### config.mk
export PLATFORM = asap7
export DESIGN_NAME = eth_stream_arbiter
export DESIGN_NICKNAME = d
export VERILOG_FILES = /design/src/rtl/eth_stream_arbiter.sv
export SDC_FILE = /design/constraint.sdc
export NUM_CORES = 1
export LEC_CHECK = 0
export ABC_AREA = 1
export BUFFER_PORTS_ARGS = -buffer_cell BUFx2_ASAP7_75t_R
export CAP_MARGIN = 10
export CORE_AREA = 2 2 25.3 25.5
export CORNER = BC
export DETAILED_ROUTE_END_ITERATION = 10
export DIE_AREA = 0 0 27.3 27.5
export GPL_TIMING_DRIVEN = 1
export PLACE_DENSITY = 0.59
export SYNTH_ARGS = -nofsm -noshare
export SYNTH_HDL_FRONTEND = slang
export SYNTH_SLANG_ARGS = --single-unit
export TNS_END_PERCENT = 30
### constraint.sdc
# times in ps, capacitances in fF
create_clock -name clk -period 240 [get_ports clk]
set_input_delay 24 -clock clk [delete_from_list [all_inputs] [get_ports clk]]
set_output_delay 24 -clock clk [all_outputs]
set_load 1 [all_outputs]
### src/rtl/eth_stream_arbiter.sv
// eth_stream_arbiter
//   Round-robin arbiter for the per-channel AXI-to-stream submodules. It grants the
//   shared Ethernet TX stream to one requester at a time, holds that grant until the
//   packet's final beat, and muxes the granted requester onto one AXI-Stream master.
//   Optional feature macro: ARB_WATCHDOG_EN (stall watchdog that forces grant release).
// Ports
//   clk, resetn        clock, asynchronous active-low reset
//   req_valid          per-requester beat available
//   req_in_progress    per-requester mid-packet flag, low on the final beat
//   req_data           packed per-requester data, slice i = [i*DATA_WIDTH +: DATA_WIDTH]
//   req_ready          per-requester ready, at most one bit set
//   m_tdata/m_tvalid/m_tlast/m_tid, m_tready   AXI-Stream master towards Ethernet TX
//   pkt_count          completed packet counter, wraps at 16 bits
//   wd_error           sticky watchdog flag, constant 0 without ARB_WATCHDOG_EN
module eth_stream_arbiter #(
  parameter int unsigned NUM_REQ    = 5,
  parameter int unsigned DATA_WIDTH = 128,
  parameter int unsigned TIMEOUT    = 1024
) (
  input  logic                          clk,
  input  logic                          resetn,
  input  logic [NUM_REQ-1:0]            req_valid,
  input  logic [NUM_REQ-1:0]            req_in_progress,
  input  logic [NUM_REQ*DATA_WIDTH-1:0] req_data,
  output logic [NUM_REQ-1:0]            req_ready,
  output logic [DATA_WIDTH-1:0]         m_tdata,
  output logic                          m_tvalid,
  output logic                          m_tlast,
  output logic [$clog2(NUM_REQ)-1:0]    m_tid,
  input  logic                          m_tready,
  output logic [15:0]                   pkt_count,
  output logic                          wd_error
);

  localparam int unsigned IDW = $clog2(NUM_REQ);

  if (NUM_REQ < 2 || NUM_REQ > 8 || TIMEOUT < 1) begin : g_bad_params
    $error("eth_stream_arbiter: NUM_REQ must be 2..8 and TIMEOUT at least 1");
  end

  typedef enum logic {IDLE = 1'b0, BUSY = 1'b1} state_e;

  state_e           state_q, state_d;
  logic [IDW-1:0]   grant_q, grant_d;
  logic [IDW-1:0]   rr_ptr_q, rr_ptr_d;
  logic [15:0]      pkt_count_q, pkt_count_d;

  logic [DATA_WIDTH-1:0] data_arr [NUM_REQ];
  logic                  g_valid, g_last, xfer;
  logic                  scan_hit;
  logic [IDW-1:0]        scan_idx;
  logic [IDW-1:0]        next_ptr;

  // Unpack the flat data bus so the granted slice is a plain array lookup.
  for (genvar i = 0; i < NUM_REQ; i++) begin : g_unpack
    assign data_arr[i] = req_data[i*DATA_WIDTH +: DATA_WIDTH];
  end

  assign g_valid  = req_valid[grant_q];
  assign g_last   = g_valid & ~req_in_progress[grant_q];
  assign xfer     = (state_q == BUSY) & g_valid & m_tready;
  // Requester after the current grant starts the next scan, so the finisher is last.
  assign next_ptr = (grant_q == IDW'(NUM_REQ - 1)) ? '0 : grant_q + IDW'(1);

  // Round-robin scan: first set req_valid bit at or after rr_ptr, wrapping.
  always_comb begin
    int unsigned pos;
    scan_hit = 1'b0;
    scan_idx = '0;
    pos      = 0;
    for (int unsigned k = 0; k < NUM_REQ; k++) begin
      pos = 32'(rr_ptr_q) + k;
      if (pos >= NUM_REQ) pos = pos - NUM_REQ;
      if (!scan_hit && req_valid[IDW'(pos)]) begin
        scan_hit = 1'b1;
        scan_idx = IDW'(pos);
      end
    end
  end

`ifdef ARB_WATCHDOG_EN
  logic [31:0] wd_cnt_q, wd_cnt_d;
  logic        wd_error_q, wd_error_d;
`endif

  // State register.
  always_ff @(posedge clk or negedge resetn) begin
    if (!resetn) begin
      state_q     <= IDLE;
      grant_q     <= '0;
      rr_ptr_q    <= '0;
      pkt_count_q <= '0;
    end else begin
      state_q     <= state_d;
      grant_q     <= grant_d;
      rr_ptr_q    <= rr_ptr_d;
      pkt_count_q <= pkt_count_d;
    end
  end

`ifdef ARB_WATCHDOG_EN
  always_ff @(posedge clk or negedge resetn) begin
    if (!resetn) begin
      wd_cnt_q   <= '0;
      wd_error_q <= 1'b0;
    end else begin
      wd_cnt_q   <= wd_cnt_d;
      wd_error_q <= wd_error_d;
    end
  end
`endif

  // Next-state logic.
  always_comb begin
    state_d     = state_q;
    grant_d     = grant_q;
    rr_ptr_d    = rr_ptr_q;
    pkt_count_d = pkt_count_q;
`ifdef ARB_WATCHDOG_EN
    wd_cnt_d    = wd_cnt_q;
    wd_error_d  = wd_error_q;
`endif
    unique case (state_q)
      IDLE: begin
        if (scan_hit) begin
          grant_d = scan_idx;
          state_d = BUSY;
`ifdef ARB_WATCHDOG_EN
          wd_cnt_d = '0;
`endif
        end
      end
      BUSY: begin
        if (xfer) begin
`ifdef ARB_WATCHDOG_EN
          wd_cnt_d = '0;
`endif
          if (g_last) begin
            pkt_count_d = pkt_count_q + 16'd1;
            rr_ptr_d    = next_ptr;
            state_d     = IDLE;
          end
        end
`ifdef ARB_WATCHDOG_EN
        // Stalled grant: release it once the counter would reach TIMEOUT.
        else if (wd_cnt_q == 32'(TIMEOUT - 1)) begin
          wd_cnt_d   = '0;
          wd_error_d = 1'b1;
          rr_ptr_d   = next_ptr;
          state_d    = IDLE;
        end else begin
          wd_cnt_d = wd_cnt_q + 32'd1;
        end
`endif
      end
      default: state_d = IDLE;
    endcase
  end

  // Output logic: combinational from the grant register, all zero outside BUSY.
  always_comb begin
    req_ready = '0;
    m_tdata   = '0;
    m_tvalid  = 1'b0;
    m_tlast   = 1'b0;
    m_tid     = '0;
    if (state_q == BUSY) begin
      req_ready[grant_q] = m_tready;
      m_tdata            = data_arr[grant_q];
      m_tvalid           = g_valid;
      m_tlast            = g_last;
      m_tid              = grant_q;
    end
  end

  assign pkt_count = pkt_count_q;
`ifdef ARB_WATCHDOG_EN
  assign wd_error = wd_error_q;
`else
  assign wd_error = 1'b0;
`endif

endmodule
== Word-level counts from Yosys, hierarchy flattened ==
Index checks and enable logic that the tools add are counted.
Storage, ports and cells
  flip-flop bits (word level): 23
  bits in latches: 0
  RAM bits: 0
  memory bits (read-only): 0
  input port bits: 653
  logic and storage cells: 91
  memories kept: 0
Operators by class
  $add $sub $neg: 11
  $mul: 0
  div/mod/pow operators: 0
  magnitude comparators: 13
  equal/unequal tests: 1
  shifts and indexed selects: 0
  multiplexer cells: 44
  bitwise logic cells: 7
  reduce and logical (&&, ||, !) cells: 11
Operator list (number)
  128-bit binary-select mux with 3-bit select: 1
  128-bit two-way mux: 3
  3-bit two-way mux: 12
  3-bit by 4-bit < comparator with 1-bit output (second input constant): 6
  1-bit binary-select mux with 3-bit select: 7
  1-bit two-way mux: 18
  16-bit by 1-bit adder with 16-bit output (second input constant): 1
  4-bit by 3-bit greater-or-equal comparator with 1-bit output (second input constant): 4
  3-bit subtractor (second input constant): 5
  3-bit by 2-bit adder with 4-bit output (second input constant): 2
  5-bit bitwise AND: 1
  1-bit logical AND: 5
  5-bit two-way mux: 1
  3-bit by 1-bit adder with 4-bit output (second input constant): 1
  3-bit by 3-bit adder with 4-bit output (second input constant): 1
  4-bit greater-or-equal comparator (second input constant): 1
  1-bit zero test: 4
  3-bit inverter with 4-bit output: 1
  3-bit by 1-bit adder with 3-bit output (second input constant): 1
  1-bit bitwise AND: 3
  1-bit demux with 3-bit select: 1
  3-bit == test (second input constant): 1
  3-bit by 1-bit greater-or-equal comparator with 1-bit output (second input constant): 1
  3-bit greater-or-equal comparator (second input constant): 1
  other kinds (4): 5

== Logic depth before layout (Yosys ltp) ==
Gate-level depths: netlist of the first run.
  depth after elaboration: 19
  mapped depth: 14
  depth with buffers taken out: 13

== Worst setup path after synthesis of the first run ==
OpenSTA, ideal clock, no wires.
  kind: register -> register
  start: register rr_ptr_q[0]
  end: register grant_q[1]
  library setup time: 15.1 ps
  data arrival time: 233.2 ps
  data required time: 224.9 ps
  path slack: -8.3 ps
  cell stages (with the launch flop): 13
  path through: DFFASRHQNx1 BUFx6f XOR2x2 NAND2x1 NAND2x1 OAI21x1 OAI21x1 INVx1 NAND3x2 NOR2x2 AOI21x1 NOR2x1 AOI21x1
On the way
  cells in the longest elaborated chain, start to end: 18
  elaborated cells on any way between the ends: 48
Ends and longest elaborated chain
  start: declaration: line 45  | logic [IDW-1:0] rr_ptr_q, rr_ptr_d;
  start signal: assignment: line 96  | rr_ptr_q <= rr_ptr_d;
  branches (longest 18 deep; another with 3-bit by 1-bit adder with 4-bit output)
  end signal: assignment: line 95  | grant_q <= grant_d;
  end: declaration: line 44  | logic [IDW-1:0] grant_q, grant_d;
Several ways; the timed one is not identified. The select of a mux whose other input is x is not followed.
A chain may end at the register's enable or synchronous reset.

== Worst setup path after layout of the first run ==
  start: register grant_q[1]
  end: output port m_tdata[1]
On the way
  cells in the longest elaborated chain, start to end: 5
Ends and longest elaborated chain
  3-bit inverter with 4-bit output (not written as such): line 169  | m_tdata = data_arr[grant_q];
  128-bit binary-select mux with 3-bit select: line 169
  128-bit two-way mux (not written as such) (2 in series): line 169
  128-bit two-way mux: line 167  | if (state_q == BUSY) begin
  end: declaration: line 26  | output logic [DATA_WIDTH-1:0] m_tdata,
No other way between the ends. The select of a mux whose other input is x is not followed.

==> qor.tcl, run 1 <==
set qor(worst_slew_margin_rel_pct) 40.8
set qor(fin_total_pwr_mw) 7.05
set qor(tightestPinTransition_ps) 189
set qor(critPathMostFrequentCell) {BUFx12f}
set qor(setup_repair_after_global_routing_missed_its_margin) {true}
set qor(postLayoutCellArea_um2) 187
set qor(hold_path.class) {input port to async pin}
set qor(post-route-min-period_ps) 286
set qor(setup_viol) 152
set qor(critPathSlowestCell) {DFFASRHQNx1}
set qor(grt_util_all_layers_pct) 11.2
set qor(r2r_slack_ps) -24
set qor(detail_route.vias_per_cell) 7.46
set qor(wl_per_cell_um) 3.73
set qor(leakagePower_nw) 116
set qor(count_leader_synth) {AO22x1}
set qor(detailed_place.area_um2) 178
set qor(ys_top_cells_by_count) {260 x AO22x1, 151 x AO21x1, 141 x AND2x2}
set qor(synthDistinctLibCells) 29
set qor(drv.max_cap_violation_count) 0
set qor(synth.area.top_cells) {AO22x1 31%, OA21x2 12%, AO21x1 12%}
set qor(die_width_um) 27.3
set qor(slew_viol_final) 0
set qor(cts_tree) {built}
set qor(worstPathCellList) {BUFx3, NOR2x2, BUFx6f, BUFx12f, BUFx12f, AO22x1, OA21x2, AO21x1, AND2x2, BUFx2}
set qor(layout_area_growth_over_synthesis_pct) 69.6
set qor(pre_cts_slack_ps) -9.46
set qor(ys_ff_latch) 23
set qor(drc_errors) 0
set qor(dp_hpwl_mm) 6.53
set qor(initial_core_util_pct) 20.4
set qor(cp_slowest_stage_delay_ps) 49
set qor(route.vias.total) 15400
set qor(rows) 86
set qor(worstRegToRegCells) 12
set qor(worst_hold_slack_ps) 7.12
set qor(place.detailed.instances) 2020
set qor(ys_warn_count) 1
set qor(boundaryPins) 808
set qor(worst_setup_path_end_kind) {primary output}
set qor(drtIter0Drc) 259
set qor(failed_checks) {setup timing}
set qor(asyncSetResetFlopFracSynth_pct) 100
set qor(synth_top_area_cell) {AO22x1}
set qor(worst_clock_skew_ps) 2.48
set qor(finish.net_count) 2546
set qor(clk_path_buf_depth) 2
set qor(first_global_vias) 14000
set qor(peak_supply_drop_mv) 8.17
set qor(port_buffers) 806
set qor(report.final.hold_viol_count) 0
set qor(pin_count_of_the_biggest_net_entering_global_routing) 136
set qor(first_pass_iters) 4
set qor(finish.cell_count_without_fillers) 2064
set qor(path_max_fanout) 11
set qor(worstSetupStartpointType) {flip-flop}
set qor(antenna_nets_post_route) 0
set qor(core_area_um2) 539
set qor(cts_htree_levels) 1
set qor(drive_gt1_share_pct) 70.2
set qor(gpl.final_weighted_congestion) 0.659
set qor(floorplan.die.height_um) 27.5
set qor(netlist.area_leader.share_pct) 31.0
set qor(netlist_area_um2) 110
set qor(crit-reg2reg-launch) {grant_q[1]}
set qor(sequential_element_share_of_the_synthesized_area_pct) 7.91
set qor(post_synthesis_cells) 1027
set qor(clkSinkCount) 23
set qor(setup.worst_path.class) {flip-flop to primary output}
set qor(postSynth.topFlopCell) {DFFASRHQNx1}
set qor(die_area_um2) 751
set qor(syn_avg_cell_area_um2) 0.107
set qor(global_route.overflow_total) 0
set qor(post-route-worst-setup-slack_ps) -46.0
set qor(p_per_area_nw_per_um2) 37700
set qor(cts_root_buffer) {BUFx8}
set qor(arrival_ps) 262
set qor(grt_first_pass_wirelength_mm) 9.96
set qor(min_period_over_period_pct) 119
set qor(maxClockFrequency_ghz) 3.50
set qor(critPathRequiredTime_ps) 216
set qor(n_fill_cell) 2697
set qor(drt_wl_total_mm) 7.70
set qor(cts.reportedPaths.clkPinSlew_ps) 15
set qor(clk-insertion-delay-late_ps) 37
set qor(run_status) {finished with violations}
set qor(diodes) 0
set qor(tritoncts.num_buffers) 3
set qor(reg2reg_to) {pkt_count[10]}
==> final cells by class <==
| cell class | count | area [µm²] | area share (%) |
|---|---|---|---|
| Multi-Input combinational cell | 843 | 91.9 | 49.2 |
| Tap cell | 172 | 5.02 | 2.68 |
| Inverter | 47 | 2.23 | 1.19 |
| Clock buffer | 4 | 0.758 | 0.406 |
| Timing Repair Buffer | 951 | 77.2 | 41.3 |
| Tie cell | 24 | 1.05 | 0.562 |
| Sequential cell | 23 | 8.72 | 4.66 |
==> power breakdown <==
part | switching [mW] | internal (mW) | total, mW
combinational | 2.89 | 3.76 | 6.65
sequential | 0.0521 | 0.216 | 0.268
clock | 0.0493 | 0.0848 | 0.134
total | 2.99 | 4.06 | 7.05
==> layout by cell type, fill, tap and decap left out, types with 3 or more instances in the layout <==
master and count:
XOR2x2 16, NOR2x2 6, NAND2x2 3, NAND3x1 5, BUFx4f 10, AO22x2 61
BUFx2 781, AND2x2 140, INVx2 8, AND3x1 15, DFFASRHQNx1 23, AO22x1 199
OAI21x1 16, BUFx3 110, AOI21x1 17, NAND2x1 26, NOR2x1 43, OA21x2 131
BUFx12f 15, BUFx6f 32, BUFx8 3, NOR3x1 5, AO21x1 151, TIEHIx1 23
INVx1 37
==> state kept, by name, summed over array words and instances, names as in the netlist <==
register   flops
grant_q        3
pkt_count     16
rr_ptr_q       3
state_q        1
==> critical path, delay by kind of cell (launching register included) <==
family / cells / cell delay [ps]
DFF: 1 / 49
buffers and inverters: 5 / 85
AOI/OAI and AO/OA: 3 / 53
and+or+nand+nor: 2 / 28
==> worst max-delay path by stage <==
stage	start	slack, ps	cells after the start	to
3_5_place_dp	rr_ptr_q[0]	-9	15	grant_q[1]
6_report	grant_q[1]	-46	10	m_tdata[1]
4_1_cts	grant_q[0]	-38	8	m_tdata[50]
3_3_place_gp	grant_q[1]	-12	9	m_tdata[30]
5_1_grt	grant_q[1]	-54	10	m_tdata[74]
2_1_floorplan	rr_ptr_q[0]	-8	12	grant_q[1]
==> kinds of logic (layout without fill, tap and decap cells) <==
| logic type | count (synthesis) | count (layout) | share of synthesized area [%] |
|---|---|---|---|
| AOI/OAI and AO/OA | 576 | 576 | 58.7 |
| and+or+nand+nor | 250 | 250 | 21.2 |
| buffers and inverters | 159 | 1002 | 9.61 |
| DFF | 23 | 23 | 7.91 |
| xor gates and xnor gates | 17 | 17 | 2.47 |
| other | 2 | 24 | 0.0794 |
==> layer usage <==
layer	global-route usage, %	part of all wire (%)	vias to the layer above	wire [µm]
M7	0	0	-	0
M6	0	0	6	0
M5	9.63	15	8	1140
M4	7.56	18	545	1370
M3	18.1	37	1642	2880
M2	20.8	30	7707	2310
M1	-	-	5492	-
==> timing repair <==
item | in CTS | in global routing
hold buffers | 1 | 0
setup buffers | 13 | 10
cloned | 0 | 16
endpoints found under the setup margin | 138 | 153
pin swaps | 21 | 43
endpoints found under the hold margin | 2 | 0
resized for setup | 61 | 93
==> through the flow <==
stage / setup TNS, ps / util (%)
after global routing: -6497 / 34.7
after floorplan: -24.4 / -
after global placement: -129 / 33.0
after detailed placement: -144 / 33.0
final: -5309 / 34.7
after CTS: -4459 / 33.7
No activity file was read; power rests on OpenSTA's default activity.
==> run 2: changes to the inputs <==
Settings changed: CTS_BUF_LIST from default to BUFx4_ASAP7_75t_R.
==> run 2 against run 1 <==
Net effect:
- critical endpoint is now m_tdata[30]
- sequential share of layout area about the same
- first-iteration DRC count down 3.5%
- die area unchanged
- core utilization up 0.21 points
- register-to-register slack worse by 10 ps
- routed wire length up 0.14%
- the flow finishes with violations (hold timing, setup timing)
- non-clock buffer count up 2
- combinational power up 2%
- sequential power about the same
==> qor.tcl, run 2 (synthesized netlist as in run 1, its figures left out) <==
set qor(path_max_fanout) 21
set qor(arrival_ps) 269
set qor(grt_util_all_layers_pct) 11.3
set qor(power_switching_share_pct) 42.2
set qor(boundaryPins) 808
set qor(detailed_place.area_um2) 178
set qor(run_status) {finished with violations}
set qor(worst_hold_slack_ps) -0.00359
set qor(cts_root_buffer) {BUFx4}
set qor(p_per_area_nw_per_um2) 37800
set qor(critical_path.top_delay_family) {buffers and inverters}
set qor(post-route-min-period_ps) 293
set qor(drv.max_cap_violation_count) 0
set qor(share_seq_of_total_power_pct) 3.8
set qor(worstSetupStartpointType) {flip-flop}
set qor(global_route.overflow_total) 0
set qor(hold_path.class) {input port to async pin}
set qor(place.detailed.instances) 2020
set qor(cts_tree) {built}
set qor(maxClockFrequency_ghz) 3.41
set qor(wl_per_cell_um) 3.73
set qor(worst_setup_path_end_kind) {primary output}
set qor(report.final.hold_viol_count) 1
set qor(cell_internal_pwr_mw) 4.11
set qor(setup_repair_after_global_routing_missed_its_margin) {true}
set qor(clk-insertion-delay-late_ps) 42
set qor(die_area_um2) 751
set qor(drc_errors) 0
set qor(first_global_vias) 14200
set qor(setup-tns-final_ps) -6445
set qor(drt_wl_total_mm) 7.71
set qor(slew_viol_final) 0
set qor(cts.reportedPaths.clkPinSlew_ps) 21
set qor(die_width_um) 27.3
set qor(pin_count_of_the_biggest_net_entering_global_routing) 136
set qor(setup.worst_path.class) {flip-flop to primary output}
set qor(peak_supply_drop_mv) 8.46
set qor(leakagePower_nw) 118
set qor(finish.cell_count_without_fillers) 2066
set qor(drive_gt1_share_pct) 70.6
set qor(switching_power_mw) 3.00
set qor(worstPathCellList) {BUFx3, INVx3, NOR2x2, BUFx4, BUFx12f, AO22x1, OA21x2, AO21x1, AND2x2, BUFx2}
set qor(port_buffers) 806
set qor(antenna_nets_post_route) 0
set qor(post-route-worst-setup-slack_ps) -53.4
set qor(clk_path_buf_depth) 2
set qor(grt_first_pass_wirelength_mm) 10.1
set qor(dp_hpwl_mm) 6.53
set qor(critPathRequiredTime_ps) 216
set qor(worst_slew_margin_rel_pct) 37.3
set qor(layout_area_growth_over_synthesis_pct) 70.6
set qor(failed_checks) {hold timing, setup timing}
set qor(route.vias.total) 15300
set qor(critical_path.n_buffers_inverters) 5
set qor(clkSinkCount) 23
set qor(min_period_over_period_pct) 122
set qor(core_area_um2) 539
set qor(tightestPinTransition_ps) 201
set qor(comb_power_share_pct) 95.1
set qor(gpl.final_weighted_congestion) 0.659
set qor(diodes) 0
set qor(largest_reg_flops) 16
set qor(layout.cells.most_common) {BUFx2}
set qor(rows) 86
set qor(setup_viol) 155
set qor(cp_slowest_stage_delay_ps) 49
set qor(drtIter0Drc) 250
set qor(mostFrequentLayoutCells) {759 x BUFx2, 192 x AO22x1, 151 x AO21x1, 140 x AND2x2, 131 x OA21x2}
set qor(postLayoutCellArea_um2) 188
set qor(initial_core_util_pct) 20.4
set qor(cts_htree_levels) 1
set qor(critPathSlowestCell) {DFFASRHQNx1}
set qor(worst_clock_skew_ps) 2.99
set qor(finish.net_count) 2548
set qor(floorplan.die.height_um) 27.5
set qor(first_pass_iters) 4
set qor(detail_route.vias_per_cell) 7.41
set qor(tritoncts.num_buffers) 3
set qor(power.clock.fraction_pct) 1.1
run 2: power groups by stage:
stage	logic [mW]	registers [mW]	clock network, mW
5_1_grt	7.01	0.271	0.0851
4_1_cts	6.41	0.269	0.0808
3_5_place_dp	6.07	0.276	0
6_report	6.76	0.267	0.0793
3_3_place_gp	6.04	0.276	0
2_1_floorplan	4.21	0.262	0
run 2: final timing paths:
| path | startpoint | slack, ps | to | cells past startpoint |
|---|---|---|---|---|
| setup / recovery | grant_q[0] | -53 | m_tdata[30] | 10 |
| hold / removal | resetn | -0.004 | pkt_count[15] | 2 |
| setup reg to reg | grant_q[0] | -34 | pkt_count[4] | 13 |
| hold reg to reg | pkt_count[2] | 52 | pkt_count[2] | 1 |
| max in group asynchronous | resetn | 216 | grant_q[0] | 2 |
| min in group clk | m_tready | 27 | rr_ptr_q[1] | 4 |
run 2: through the flow:
step	power (mW)	setup slack (ps)	hold slack, ps	utilization, %
after detailed placement	6.34	-9.46	38.3	33.0
final	7.10	-53.4	-0.00359	34.9
after CTS	6.76	-44.3	3.76	34.0
after global placement	6.32	-11.7	38.4	33.0
after global routing	7.37	-62.3	0.778	34.9
after floorplan	4.47	-8.27	7.10	-
run 2: layout make-up:
cell class	instances	area (µm²)
clock buffers	3	0.306
clock inverters	1	0.0583
inverters	47	2.25
multi-input cells	843	92.1
well taps	172	5.02
tie cells	24	1.05
repair buffers	953	78.5
fillers	2693	351
flip-flops and latches	23	8.72
run 2: metal layers:
layer,track usage (%),vias to the layer above,wire length (µm)
M7,0,-,0
M6,0,8,0
M5,9.71,10,1140
M4,7.71,543,1340
M3,18.3,1594,2870
M2,21.3,7666,2360
M1,-,5496,-
run 2: timing repair:
item,4_1_cts,5_1_grt
endpoints found under the hold margin,23,0
setup buffers,17,8
pin swaps,38,48
resized for setup,107,92
gates cloned,8,9
setup endpoints to repair,141,155
hold buffers,1,0
